### src/rtl/or_gate_exerciser_pkg.sv
// Shared definitions for the OR-gate exerciser: FSM encoding and width helper.
// Purely declarative, with no logic and no latency.
// No flow control.
package or_gate_exerciser_pkg;

  // FSM state encoding, kept as plain constants for legacy tool flows
  localparam logic [1:0] IDLE = 2'd0;
  localparam logic [1:0] RUN  = 2'd1;
  localparam logic [1:0] DONE = 2'd2;

  // Bits needed to count 0..v-1, never less than one bit
  function automatic int clog2_min1(input int v);
    int r;
    r = 0;
    while ((1 << r) < v) r++;
    return (r < 1) ? 1 : r;
  endfunction

endpackage

### src/rtl/exerciser_hold_timer.sv
// Hold timer: counts cycles within one stimulus vector and flags the last one.
// last is combinational from the counter; the count advances one step per enabled cycle.
// Backpressure: none. clr takes priority over en.
module exerciser_hold_timer
  import or_gate_exerciser_pkg::*;
#(
  parameter int HOLD = 10
) (
  input  logic clk,
  input  logic rst,
  input  logic clr,
  input  logic en,
  output logic last
);

  localparam int CW = clog2_min1(HOLD);
  localparam logic [CW-1:0] LAST_CNT = CW'(HOLD - 1);

  logic [CW-1:0] cnt;

  // Count up to HOLD-1, then wrap so the next vector starts from zero
  always_ff @(posedge clk or posedge rst) begin
    if (rst) begin
      cnt <= '0;
    end else if (clr) begin
      cnt <= '0;
    end else if (en) begin
      cnt <= last ? '0 : cnt + 1'b1;
    end
  end

  assign last = (cnt == LAST_CNT);

endmodule

### src/rtl/or_gate_exerciser.sv
// Sweeps every input vector of an N-input OR gate and checks the gate output against |stim.
// Sweep takes 2^N_IN*HOLD cycles from the accepting edge to done; dut_y is sampled on the last hold cycle.
// Backpressure: none. start is honoured only in IDLE or DONE and ignored while a sweep runs.
module or_gate_exerciser
  import or_gate_exerciser_pkg::*;
#(
  parameter int N_IN  = 3,
  parameter int HOLD  = 10,
  parameter int ERR_W = 4
) (
  input  logic             clk,
  input  logic             rst,
  input  logic             start,
  input  logic             dut_y,
  output logic [N_IN-1:0]  stim,
  output logic             busy,
  output logic             done,
  output logic             pass,
  output logic [ERR_W-1:0] err_count,
  output logic             fail_valid,
  output logic [N_IN-1:0]  fail_vec
);

  localparam logic [ERR_W-1:0] ERR_MAX = '1;

  logic [1:0]       state;
  logic             hold_last;
  logic             accept;
  logic             sample;
  logic             mismatch;
  logic             at_end;
  logic [ERR_W-1:0] err_next;

  assign accept   = start && ((state == IDLE) || (state == DONE));
  assign sample   = (state == RUN) && hold_last;
  assign mismatch = sample && (dut_y != (|stim));
  assign at_end   = &stim;

  exerciser_hold_timer #(
    .HOLD(HOLD)
  ) u_hold_timer (
    .clk  (clk),
    .rst  (rst),
    .clr  (accept),
    .en   (state == RUN),
    .last (hold_last)
  );

  // Saturating increment of the mismatch count for the current sample
  always_comb begin
    err_next = err_count;
    if (mismatch && (err_count != ERR_MAX)) begin
      err_next = err_count + 1'b1;
    end
  end

  // Sweep FSM, vector counter and error log
  always_ff @(posedge clk or posedge rst) begin
    if (rst) begin
      state      <= IDLE;
      stim       <= '0;
      busy       <= 1'b0;
      done       <= 1'b0;
      pass       <= 1'b0;
      err_count  <= '0;
      fail_valid <= 1'b0;
      fail_vec   <= '0;
    end else if (accept) begin
      state      <= RUN;
      stim       <= '0;
      busy       <= 1'b1;
      done       <= 1'b0;
      pass       <= 1'b0;
      err_count  <= '0;
      fail_valid <= 1'b0;
      fail_vec   <= '0;
    end else if (sample) begin
      err_count <= err_next;
      if (mismatch && !fail_valid) begin
        fail_valid <= 1'b1;
        fail_vec   <= stim;
      end
      if (at_end) begin
        // Last vector stays on stim while results are presented
        state <= DONE;
        busy  <= 1'b0;
        done  <= 1'b1;
        pass  <= (err_next == '0);
      end else begin
        stim <= stim + 1'b1;
      end
    end
  end

endmodule

### config.mk
export PLATFORM = asap7
export DESIGN_NAME = or_gate_exerciser
export DESIGN_NICKNAME = d
export VERILOG_FILES = /design/src/rtl/or_gate_exerciser_pkg.sv /design/src/rtl/exerciser_hold_timer.sv /design/src/rtl/or_gate_exerciser.sv
export SDC_FILE = /design/constraint.sdc
export NUM_CORES = 1
export LEC_CHECK = 0
export ABC_AREA = 1
export BUFFER_PORTS_ARGS = -buffer_cell BUFx3_ASAP7_75t_R
export CAP_MARGIN = 20
export CELL_PAD_IN_SITES_DETAIL_PLACEMENT = 1
export CELL_PAD_IN_SITES_GLOBAL_PLACEMENT = 1
export CORE_MARGIN = 1
export CORE_UTILIZATION = 45
export CORNER = TC
export DETAILED_ROUTE_END_ITERATION = 8
export GPL_TIMING_DRIVEN = 0
export HOLD_SLACK_MARGIN = 2.0
export PLACE_DENSITY = 0.83
export SYNTH_ARGS = -nofsm -noshare
export SYNTH_HDL_FRONTEND = slang
export SYNTH_HIERARCHICAL = 1
export SYNTH_MINIMUM_KEEP_SIZE = 0
export SYNTH_SLANG_ARGS = --single-unit
### constraint.sdc
# times in ps, capacitances in fF
create_clock -name clk -period 307 [get_ports clk]
set_input_delay 76.75 -clock clk [delete_from_list [all_inputs] [get_ports clk]]
set_output_delay 76.75 -clock clk [all_outputs]
set_load 5 [all_outputs]
==> results.md, run 1 <==
- From left edge to right edge, the die measures ~7.9 um.
- Each instance of the synthesized netlist takes up on average roughly 0.14 um2.
- The count of buffers added by post-CTS timing repair for setup is 0.
- Setup repair after global routing left no endpoint under its margin.
- Once layout is complete, the utilization of the core stands at 58.1%.
- The synthesized design contains 18 register bits.
- The total clock buffers created by CTS is 3.
- The count of instances resized after the clock tree is built is 0.
- The area enclosed by the die boundary is 62.6 um2.
- The CTS H-tree depth is 1.
- The count of standard-cell rows is 21.
- Synthesis handed over a netlist of 114 instances.
- The core footprint is 33.4 um2.
- Counting distinct cell types in the post-synthesis netlist gives 24.
- Clock latency on the worst-skew pair, taken at its later pin, is 45 ps.
- Entering global routing, the biggest net connects 15 pins.
- The start of the worst register-to-register path is u_hold_timer/cnt[1]$_DFFE_PP0P_.
- The minimum clock period after layout is 287 ps.
- The repair_antennas step left the layout with diodes totalling 0.
- The share of synthesized area occupied by flip-flops and latches is between 40% and 50%.
- The pre-antenna-repair detailed-routing pass consisted of 2 iterations.
- 18 I/O pins were placed.
- Yosys printed 33 warnings.
- The end point of the critical path is fail_vec[0]$_DFFE_PP0P_.
- Global routing used 6.12% of the available tracks.
- The type of the worst setup path is reg2reg.
- Once detail routing completed, the nets flagged for antenna violations numbered 0.
- The data required time at the worst endpoint is 337 ps.
- At the end of routability-driven placement, the weighted congestion stood at 0.494.
- Once the floorplan was initialized, standard cells occupied 47.2% of the core.
- Wires add up to 276 um.
- The highest ir drop seen on vdd is 3.85 mV.
- Fill cells in the final layout number 271.
- Adding up every negative setup slack in the final design gives 0 ps.
- Of all nets on the critical path, the largest fanout is 5.
- The HPWL reported at the end of detailed placement is between 200 and 250 um.
- For this design the static power due to leakage is 15.6 nW.
- The flow ran to the end, and the final reports show no timing, DRC or antenna violations.
- The share of cells above drive strength 1 is between 30% and 40%.
- The capturing point of the worst reg2reg path is fail_vec[0]$_DFFE_PP0P_.
- The synthesized netlist occupies a cell area of 15.7 um2.
- The count of endpoints failing hold in the final timing report is 0.
- The growth of design area from synthesis to finish is 23.1%.
- The number of global-route vias before repair is roughly 1100.
- The number of max-slew violations in the final report came to 0.
- The final cycle utilization of the critical path is 93.4%.
- The mean number of vias per cell is between 5 and 6.
- The actual transition at the worst max-transition pin is 118 ps.
- From bottom edge to top edge, the die measures slightly below 8 um.
- The clock skew is 3.40 ps.
- The first global-routing pass estimated 464 um of wire.
- Setup violations remaining at the end of the flow were counted as 0.
- The worst setup path is launched from a register.
- The type of the tightest min-delay check is in2async.
- The beginning of the critical path is u_hold_timer/cnt[1]$_DFFE_PP0P_.
- For the worst flop-to-flop path, the logic depth is 8.
- The initial detailed-routing violation count is 15.
- The final worst hold slack is slightly above 30 ps.
- Setup slack on the worst reg-to-reg path comes out at 20 ps.
- The overflow left after global routing is 0.
- The clock tree from TritonCTS is done.
- The clock input transition at the sequential cells of the worst setup and hold paths is ~30 ps.
- The power per cell area is about 6600 nW/um2.
- The critical path capture point type is a register.
- The residual DRC count is 0.
- The root buffer selected by CTS is BUFx2.
- Based on the critical path, the design can be clocked at up to 3.49 GHz.
- The count of input and output buffers is 17.
- In this run the deepest clock path goes through 2 buffers.
- At the worst endpoint, the arrival time is 316 ps.
- The number of hold buffers added after cts is 0.
- Counting every sink on the clock net gives 18.
- For this run, the post-layout net count is 156.
- The number of vias in the routed layout is roughly 1000.
- Headroom to the max-slew limit came out at 63.0%.
- The max-cap check violation count is 0.
- The average routed wire per standard cell is 1.44 um.
- Total power for the finished layout comes to 0.000127 W.
[synthesized netlist by cell type, drive strengths merged]
cell type / instances / share of area [%]
TIEHI: 2 / 0.56
OA21: 3 / 1.9
NOR3: 4 / 4.1
OAI21: 7 / 5.2
NOR2: 14 / 8.9
AO21: 5 / 2.8
OR3: 1 / 0.56
INV: 27 / 8.4
AOI21: 8 / 5.9
DFFASRHQN: 18 / 43
AO32: 1 / 0.74
AND3: 4 / 3.0
AND2: 8 / 4.4
XNOR2: 2 / 2.1
BUF: 1 / 0.56
NAND3: 3 / 3.1
AO22: 3 / 2.8
NAND2: 3 / 1.7
[worst max-delay path, cell delays in order, from the launching register on]
cell and delay, ps:
DFFASRHQNx1 79, AND2x2 33, NAND2x1 15, INVx1 15
AND3x4 34, OAI21x1 17, NOR2x1 30, NOR2x1 22
AO22x2 24
[power by group]
group | switching (W) | internal [W]
Sequential | 0.00000340 | 0.0000574
Clock | 0.0000206 | 0.0000102
Combinational | 0.0000221 | 0.0000133
Total | 0.0000461 | 0.0000809
[cells in the final DEF, fill, tap and decap left out]
cell type and count:
AND2x2 8, AND3x1 3, AND3x4 1, AO21x1 5, AO22x2 3, AO32x1 1
AOI21x1 8, BUFx2 3, BUFx3 18, DFFASRHQNx1 18, INVx1 20, INVx2 5
INVx3 1, INVx4 1, NAND2x1 3, NAND3x1 3, NOR2x1 11, NOR2x2 3
NOR3x1 4, OA21x2 3, OAI21x1 7, OR3x1 1, TIEHIx1 18, XNOR2x1 1
XNOR2x2 1
[layout make-up]
type | count | area, um2 | share of cell area (%)
sequential | 18 | 6.82 | 35.2
tie | 18 | 0.787 | 4.06
timing repair buffer | 17 | 1.49 | 7.67
buffer | 1 | 0.0875 | 0.451
clock buffer | 3 | 0.219 | 1.13
inverter | 27 | 1.33 | 6.85
tap | 42 | 1.22 | 6.32
multi-input combinational | 66 | 7.42 | 38.3
[registers in the layout (all words and copies together), names as in the netlist]
name / count
stim: 3
u_hold_timer/cnt: 4
fail_vec: 3
done: 1
fail_valid: 1
err_count: 4
state: 1
pass: 1
[through the flow]
step	instance area [um2]	setup WS, ps	std cells
finish	19.4	20.2	192
global route	19.4	6.41	192
CTS	19.4	18.2	192
detailed placement	19.2	23.5	189
global placement	19.2	26.1	189
floorplan	16.4	39.5	130
[routing by layer]
metal,vias up,track usage [%],wire [um]
M1,408,-,-
M2,545,11.8,99
M3,41,13.6,144
M4,16,2.00,19
M5,0,2.29,12
M6,0,0,0
M7,-,0,0
[logic make-up (layout without fill, tap and decap cells)]
group / after synthesis / count (layout) / synth area share [%]
other cells: 2 / 18 / 0.556
flops: 18 / 18 / 43.3
simple gates: 37 / 37 / 25.6
xor+xnor: 2 / 2 / 2.13
compound gates: 27 / 27 / 19.4
buf+inv: 28 / 48 / 8.98
[worst min path at each step]
stage	depth (start not counted)	from	to
floorplan	1	rst	u_hold_timer/cnt[0]$_DFFE_PP0P_
finish	2	rst	u_hold_timer/cnt[1]$_DFFE_PP0P_
detailed placement	2	fail_vec[1]$_DFFE_PP0P_	fail_vec[1]$_DFFE_PP0P_
global route	2	rst	u_hold_timer/cnt[2]$_DFFE_PP0P_
CTS	2	rst	u_hold_timer/cnt[2]$_DFFE_PP0P_
global placement	2	fail_vec[2]$_DFFE_PP0P_	fail_vec[2]$_DFFE_PP0P_
Power figures use the tool's default switching activity.
==> run 2, diff against run 1 <==
Settings changed: ABC_AREA 1 to 0, CORE_UTILIZATION 45 to 44, PLACE_DENSITY 0.83 to 0.82.
==> results.md, run 2 <==
- The first-pass GRT wire length came to 517 um (+11%).
- The CTS H-tree depth is 1 (unchanged).
- The final cycle utilization of the critical path came to 92.0% (-1.4 points).
- The count of input and output buffers is 17 (unchanged).
- The distinct cell type count of the synthesized netlist is 29 (+21%).
- TritonCTS built the clock tree.
- The logic depth of the worst setup path including buffers is 6 (-2).
- The overflow left after global routing is 0 (unchanged).
- The kind of cell with the highest combined delay along the critical path is simple AND/OR/NAND/NOR gates.
- The share of synthesized area occupied by flip-flops and latches is 45.7% (+2.4 points).
- The height of the chip is 7.82 um (-1.2%).
- The number of fill cells in the layout is 244 (-10%).
- The number of max-slew violations in the final report is 0 (unchanged).
- The fraction of synthesis flops using an asynchronous set or reset pin is 100% (unchanged).
- The wire length reported by the detailed router is 311 um (+13%).
- The mean number of vias per cell is 5.75 (+9.4%).
- The worst path arrival time came to 328 ps (+11 ps).
- The start of the worst register-to-register path is u_hold_timer/cnt[0]$_DFFE_PP0P_.
- The final weighted congestion of routability-driven global placement is 0.485 (-1.8%).
- The horizontal die dimension is 7.82 um (-1.2%).
- The final count of negative-setup-slack endpoints is 0 (unchanged).
- The highest ir drop seen on vdd is 12.8 mV (+230%).
- The effective utilization at floorplan is 45.5% (-1.7 points).
- The residual DRC count came to 0 (unchanged).
- Compared with the post-synthesis result, the final layout area differs by 25.5%.
- The clock input transition at the sequential cells of the worst setup and hold paths is 32 ps (+3 ps).
- The top cell types in the final layout, fill and taps aside, are 20 x INVx1, 18 x BUFx3, 18 x DFFASRHQNx1, 18 x TIEHIx1, 11 x AO21x1.
- The root buffer selected by CTS is BUFx2.
- The count of endpoints failing hold in the final timing report is 0 (unchanged).
- The wire length on M3 was 156 um (+8.3%).
- The library cell contributing the largest single delay on the critical path is DFFASRHQNx1.
- The worst register-to-register path ends at err_count[1]$_DFFE_PP0P_.
- The minimum clock period after layout came to 282 ps (-4.40 ps).
- The mean cell area of the mapped netlist is 0.134 um2 (-2.7%).
- Traced cell by cell, the critical path runs through INVx2 -> AND4x1 -> INVx1 -> OR3x2 -> OR4x1 -> OA211x2.
- The most common cell after layout, fill and taps aside is INVx1.
- The number of synthesized register bits came to 18 (unchanged).
- The number of hold buffers added after cts was 0 (unchanged).
- In this run the worst hold path is classified as in2async.
- The max-cap check violation count is 0 (unchanged).
- The actual transition at the worst max-transition pin is 122 ps (+3.94 ps).
- The worst-case clock buffer depth is 2 (unchanged).
- The core footprint came to 32.8 um2 (-1.8%).
- The max-slew headroom at the worst pin is 61.8% (-1.2 points).
- The initial detailed-routing violation count came to 31 (+16).
- The HPWL reported at the end of detailed placement was 243 um (+5.3%).
- The power per cell area is 19000 nW/um2 (+190%).
- The worst setup path is captured at a register.
- The final worst setup slack is 24.6 ps (+4.40 ps).
- The number of antenna diodes is 0 (unchanged).
- The largest incremental delay on the critical path is 81 ps (+2 ps).
- The summed negative setup slack over all endpoints came to 0 ps (unchanged).
- The end point of the critical path is err_count[1]$_DFFE_PP0P_.
- The share of cells above drive strength 1 came to 31.8% (+0.42 points).
- The beginning of the critical path is u_hold_timer/cnt[0]$_DFFE_PP0P_.
- The pin count of the biggest net entering global routing is 15 (unchanged).
- The clock skew is 4.21 ps (+0.810 ps).
- The all-layer global routing usage is 6.80% (+0.68 points).
- The setup path with the least slack is of type reg2reg.
- Setup repair after global routing left no endpoint under its margin.
- The sequential cell area is 6.82 um2 (unchanged).
- The run finished with clean final reports.
- The number of search-and-repair iterations in the first detailed-routing pass is 2 (unchanged).
- The total area of multi-input combinational cells is 6.63 um2 (-11%).
- The source-to-sink clock delay at the later pin of the worst-skew pair is 46 ps (about the same).
- The largest registers in the layout are err_count (4), u_hold_timer/cnt (4).
- The count of standard-cell rows came to 21 (unchanged).
- The number of nets in the final layout came to 153 (-1.9%).
- The number of warning messages in the yosys log is 33 (unchanged).
- The number of global-route vias before repair is 1143 (+6.2%).
- The gate count of the mapped netlist is 111 (-2.6%).
- Ranked by instance count, the synthesized netlist is headed by 20 x INVx1, 18 x DFFASRHQNx1, 11 x AO21x1.
- The count of instances resized after the clock tree is built is 0 (unchanged).
- The reg2reg setup slack is 25 ps (+4 ps).
- The area enclosed by the die boundary is 61.2 um2 (-2.3%).
- The cell depth of the worst flop-to-flop path was 6 (-2).
- The highest fanout seen on the critical path is 8 (+3).
- The fmax was 3.54 GHz (+1.6%).
- The type of origin of the critical path is a register.
- The cell area after synthesis came to 14.9 um2 (-5.3%).
- The library cell with the highest instance count after synthesis is INVx1.
- The CTS sink count is 18 (unchanged).
- The M4 layer wire length in the routed design is 17 um (-11%).
- The data required time at the worst endpoint is 352 ps (+16 ps).
- The number of I/O pins came to 18 (unchanged).
- The count of buffers added by post-CTS timing repair for setup is 0 (unchanged).
- The standby leakage power is 13.0 nW (-17%).
- In the post-synthesis netlist, the biggest area contributors are DFFASRHQNx1 46%, AO21x1 6.5%, INVx1 5.9%, OR4x1 4.8%, AND3x1 4.1%.
- The number of nets still failing antenna checks after routing is 0 (unchanged).
- The most used flip-flop cell after synthesis is DFFASRHQNx1.
- The cell taking the most area after synthesis is DFFASRHQNx1.
- The number of vias in the routed layout is 1093 (+8.2%).
- The worst setup slack before clock tree synthesis is 31.4 ps (+7.87 ps).
- The total clock buffers created by CTS is 3 (unchanged).
- The top-area cell type share of the netlist area is 45.7% (+2.4 points).
- The buffers plus inverters on the worst setup path was 2 (+1).
- The average routed wire per standard cell is 1.64 um (+14%).
- The sum of routed wire segments on M2 is 127 um (+28%).
==> run 2: cell count changes in the layout (fill, tap and decap cells not counted), moves of 3 or more <==
cell	before	now
AND3x1	3	7
OAI21x1	7	3
AND2x2	8	4
OR4x1	0	7
NOR3x1	4	0
AO21x1	5	11
NOR2x2	3	0
OR4x2	0	3
AO22x2	3	0
NAND3x1	3	0
AOI21x1	8	3
NOR2x1	11	3
==> run 2: cells by family (layout without fill, tap and decap cells) <==
group,after synthesis,count (layout),share of synthesized area [%]
flip-flops,18,18,45.7
XOR/XNOR,3,3,3.23
AO/OA/AOI/OAI,23,23,15.9
other,2,18,0.587
buffers and inverters,27,48,9.19
AND/OR/NAND/NOR,38,38,25.3
==> run 2: how the worst min path moves through the flow <==
| stage | slack, ps | to | start | cells after the start |
|---|---|---|---|---|
| finish | 28 | u_hold_timer/cnt[3]$_DFFE_PP0P_ | rst | 2 |
| global route | 27 | u_hold_timer/cnt[0]$_DFFE_PP0P_ | rst | 2 |
| CTS | 27 | u_hold_timer/cnt[0]$_DFFE_PP0P_ | rst | 2 |
| detailed placement | 71 | fail_vec[2]$_DFFE_PP0P_ | fail_vec[2]$_DFFE_PP0P_ | 2 |
| global placement | 70 | fail_vec[2]$_DFFE_PP0P_ | fail_vec[2]$_DFFE_PP0P_ | 2 |
| floorplan | 64 | u_hold_timer/cnt[0]$_DFFE_PP0P_ | rst | 1 |
==> run 2: final cells by class <==
class / instances / area share, %
Buffer: 2 / 0.857
Multi-Input combinational cell: 64 / 35.4
Clock buffer: 4 / 2.10
Tap cell: 42 / 6.54
Sequential cell: 18 / 36.4
Timing Repair Buffer: 17 / 7.94
Tie cell: 18 / 4.21
Inverter: 25 / 6.46
==> run 2: metal layers <==
| metal | up-vias | global-route usage (%) | share of wire, % |
|---|---|---|---|
| M1 | 430 | - | - |
| M3 | 41 | 14.2 | 50 |
| M4 | 13 | 2.01 | 5.5 |
| M2 | 609 | 15.1 | 41 |
| M5 | 0 | 1.87 | 2.9 |
| M6 | 0 | 0 | 0 |
| M7 | - | 0 | 0 |
==> run 2: power by group <==
group          total [W]  switching, W  internal, W
Sequential      0.000132     0.0000328    0.0000992
Clock          0.0000425     0.0000215    0.0000210
Combinational   0.000181     0.0000976    0.0000833
Total           0.000355      0.000152     0.000203
==> run 2: worst register-to-register path: cells and delay by family, from the launching register on <==
| kind | cells | stage delay (ps) |
|---|---|---|
| and+or+nand+nor | 3 | 135 |
| buffers and inverters | 2 | 32 |
| DFF | 1 | 81 |
| AOI/OAI and AO/OA | 1 | 35 |
==> run 2: per-stage QoR <==
step                power (W)  hold slack [ps]  std cells  instance area, um2  utilization (%)
finish               0.000355             27.9        190                18.7             57.1
global route         0.000368             26.9        190                18.7             57.1
CTS                  0.000357             27.5        190                18.7             57.1
detailed placement   0.000315             70.6        186                18.3             55.9
global placement     0.000310             70.4        186                18.3             55.9
floorplan            0.000269             64.2        127                15.6                -
==> run 3, diff against run 2 <==
Settings changed: CTS_BUF_LIST set to BUFx16f_ASAP7_75t_R.
==> results.md, run 3 (synthesized netlist as in run 2, its figures left out) <==
- The number of search-and-repair iterations in the first detailed-routing pass came to 2 (unchanged).
- The highest ir drop seen on vdd is 16.1 mV (+26%).
- STA classifies the critical path endpoint as a register.
- The initial detailed-routing violation count is 34 (+9.7%).
- STA classifies the critical path startpoint as a register.
- The worst path arrival time is 295 ps (-33 ps).
- The count of input and output buffers came to 17 (unchanged).
- The count of instances resized after the clock tree is built is 0 (unchanged).
- The sum of routed wire segments on M2 was 130 um (+2.4%).
- The minimum clock period after layout is 282 ps (-0.318 ps).
- The number of max-slew violations in the final report is 0 (unchanged).
- The summed area of non-filler cells in the final layout is 19.3 um2 (+3.3%).
- The clock skew came to 1.30 ps (-2.91 ps).
- The clock input transition at the sequential cells of the worst setup and hold paths came to 10 ps (-22 ps).
- The final worst setup slack came to 25.0 ps (+0.318 ps).
- The max-slew headroom at the worst pin was 61.7% (about the same).
- The sequential group share of total power came to 32.5% (-4.6 points).
- The standby leakage power is 14.2 nW (+8.8%).
- The actual transition at the worst max-transition pin is 122 ps (+0.110 ps).
- In the layout the commonest cells are 20 x INVx1, 18 x BUFx3, 18 x DFFASRHQNx1, 18 x TIEHIx1, 11 x AO21x1.
- The number of hold buffers added after cts is 0 (unchanged).
- The all-layer global routing usage is 6.92% (+0.12 points).
- The core occupancy in the finished layout came to 59.1% (+1.9 points).
- The fmax is 3.55 GHz (+0.11%).
- The residual DRC count was 0 (unchanged).
- The overflow left after global routing is 0 (unchanged).
- TritonCTS built the clock tree.
- The number of vias in the routed layout was 1102 (+0.82%).
- The internal power of the cells is 0.000252 W (+24%).
- The height of the chip is 7.82 um (unchanged).
- The logic gate share of total power is 44.1% (-6.8 points).
- The path class of the tightest hold or removal check is in2async.
- The final weighted congestion of routability-driven global placement came to 0.485 (unchanged).
- The share of cells above drive strength 1 came to 31.8% (unchanged).
- The summed negative setup slack over all endpoints is 0 ps (unchanged).
- The slowest stage of the critical path is the DFFASRHQNx1 cell.
- The M4 layer wire length in the routed design is 16 um (-5.9%).
- The root buffer selected by CTS is BUFx16f.
- Leaving out fill and tap cells, the most frequent cell in the layout is INVx1.
- The run finished with clean final reports.
- The worst-case clock buffer depth came to 2 (unchanged).
- The horizontal die dimension is 7.82 um (unchanged).
- Compared with the post-synthesis result, the final layout area differs by 29.7%.
- The worst setup slack before clock tree synthesis came to 31.4 ps (unchanged).
- The highest fanout seen on the critical path was 8 (unchanged).
- The CTS H-tree depth came to 1 (unchanged).
- The total cell area at the placement stage is 18.3 um2 (unchanged).
- The critical path starts at u_hold_timer/cnt[0]$_DFFE_PP0P_.
- The area enclosed by the die boundary was 61.2 um2 (unchanged).
- The HPWL reported at the end of detailed placement is 243 um (unchanged).
- The power per cell area came to 21200 nW/um2 (+12%).
- The effective utilization at floorplan is 45.5% (unchanged).
- The power dissipated by switching net loads is 0.000158 W (+4.3%).
- In the final layout, the registers with the most flip-flops are err_count (4), u_hold_timer/cnt (4).
- The first-pass GRT wire length was 524 um (+1.4%).
- The count of buffers added by post-CTS timing repair for setup is 0 (unchanged).
- The core footprint is 32.8 um2 (unchanged).
- The final count of negative-setup-slack endpoints was 0 (unchanged).
- Traced cell by cell, the critical path runs through INVx2 -> AND4x1 -> INVx1 -> OR3x2 -> OR4x1 -> AOI211x1.
- The number of antenna diodes was 0 (unchanged).
- The mean number of vias per cell is 5.80 (+0.82%).
- The source-to-sink clock delay at the later pin of the worst-skew pair is 36 ps (-10 ps).
- The count of standard-cell rows is 21 (unchanged).
- The fraction of power spent switching nets came to 38.6% (-4.2 points).
- The number of nets still failing antenna checks after routing came to 0 (unchanged).
- The wire length reported by the detailed router is 316 um (+1.6%).
- The CTS sink count is 18 (unchanged).
- The share of total power in the clock network is 23.4% (+11 points).
- The final cycle utilization of the critical path is 91.9% (-0.10 points).
- The max-cap check violation count is 0 (unchanged).
- The number of nets in the final layout is 153 (unchanged).
- The largest incremental delay on the critical path is 74 ps (-7 ps).
- The number of global-route vias before repair was 1143 (unchanged).
- The count of endpoints failing hold in the final timing report is 0 (unchanged).
- The average routed wire per standard cell is 1.66 um (+1.6%).
- The startpoint identified for the worst register-to-register timing path is u_hold_timer/cnt[0]$_DFFE_PP0P_.
- The total clock buffers created by CTS is 3 (unchanged).
- The number of I/O pins is 18 (unchanged).
- The pin count of the biggest net entering global routing is 15 (unchanged).
- The wire length on M3 is 160 um (+2.6%).
- The data required time at the worst endpoint is 319 ps (-33 ps).
- Setup repair after global routing left no endpoint under its margin.
- The critical path is of the reg2reg type.
run 3: cell types whose count changed in the layout (fill, tap and decap cells not counted), sizes merged:
cell	delta
BUF	-1
INV	+1
run 3: final cells by class:
cell class	instances	area [um2]
Inverter	25	1.21
Multi-Input combinational cell	64	6.63
Sequential cell	18	6.82
Tap cell	42	1.22
Tie cell	18	0.787
Clock inverter	1	0.0583
Fill cell	241	13.4
Clock buffer	3	0.962
Buffer	2	0.160
Timing Repair Buffer	17	1.49
run 3: power groups by stage:
stage	Clock (W)	Combinational, W	Sequential (W)
6_report	0.0000962	0.000181	0.000133
2_1_floorplan	0	0.000141	0.000128
4_1_cts	0.0000975	0.000182	0.000133
5_1_grt	0.0000999	0.000189	0.000135
3_3_place_gp	0	0.000178	0.000132
3_5_place_dp	0	0.000181	0.000134
run 3: worst paths after layout:
kind | to | slack (ps) | cells past startpoint
max reg2reg | err_count[2]$_DFFE_PP0P_ | 25 | 6
max in group asynchronous | fail_valid$_DFFE_PP0P_ | 215 | 2
min | u_hold_timer/cnt[0]$_DFFE_PP0P_ | 45 | 2
min reg2reg | fail_vec[2]$_DFFE_PP0P_ | 70 | 2
max | err_count[2]$_DFFE_PP0P_ | 25 | 6
min in group clk | state[0]$_DFFE_PP0P_ | 68 | 2
run 3: through the flow:
step | hold slack [ps] | total power (W) | std cells
finish | 45.3 | 0.000411 | 190
CTS | 46.3 | 0.000412 | 190
global route | 47.0 | 0.000424 | 190
global placement | 70.4 | 0.000310 | 186
floorplan | 64.2 | 0.000269 | 127
detailed placement | 70.6 | 0.000315 | 186
run 3: worst max-delay path, delay by kind of cell (launching register included):
family	cells	cell delay [ps]
AO/OA/AOI/OAI	1	19
AND/OR/NAND/NOR	3	132
buffers and inverters	2	31
flip-flops	1	74
run 3: layer usage:
metal | vias up | track usage, % | share of wire, %
M6 | 0 | 0 | 0
M1 | 430 | - | -
M5 | 0 | 2.09 | 2.8
M4 | 13 | 1.81 | 5.1
M7 | - | 0 | 0
M2 | 622 | 15.4 | 41
M3 | 37 | 14.6 | 51
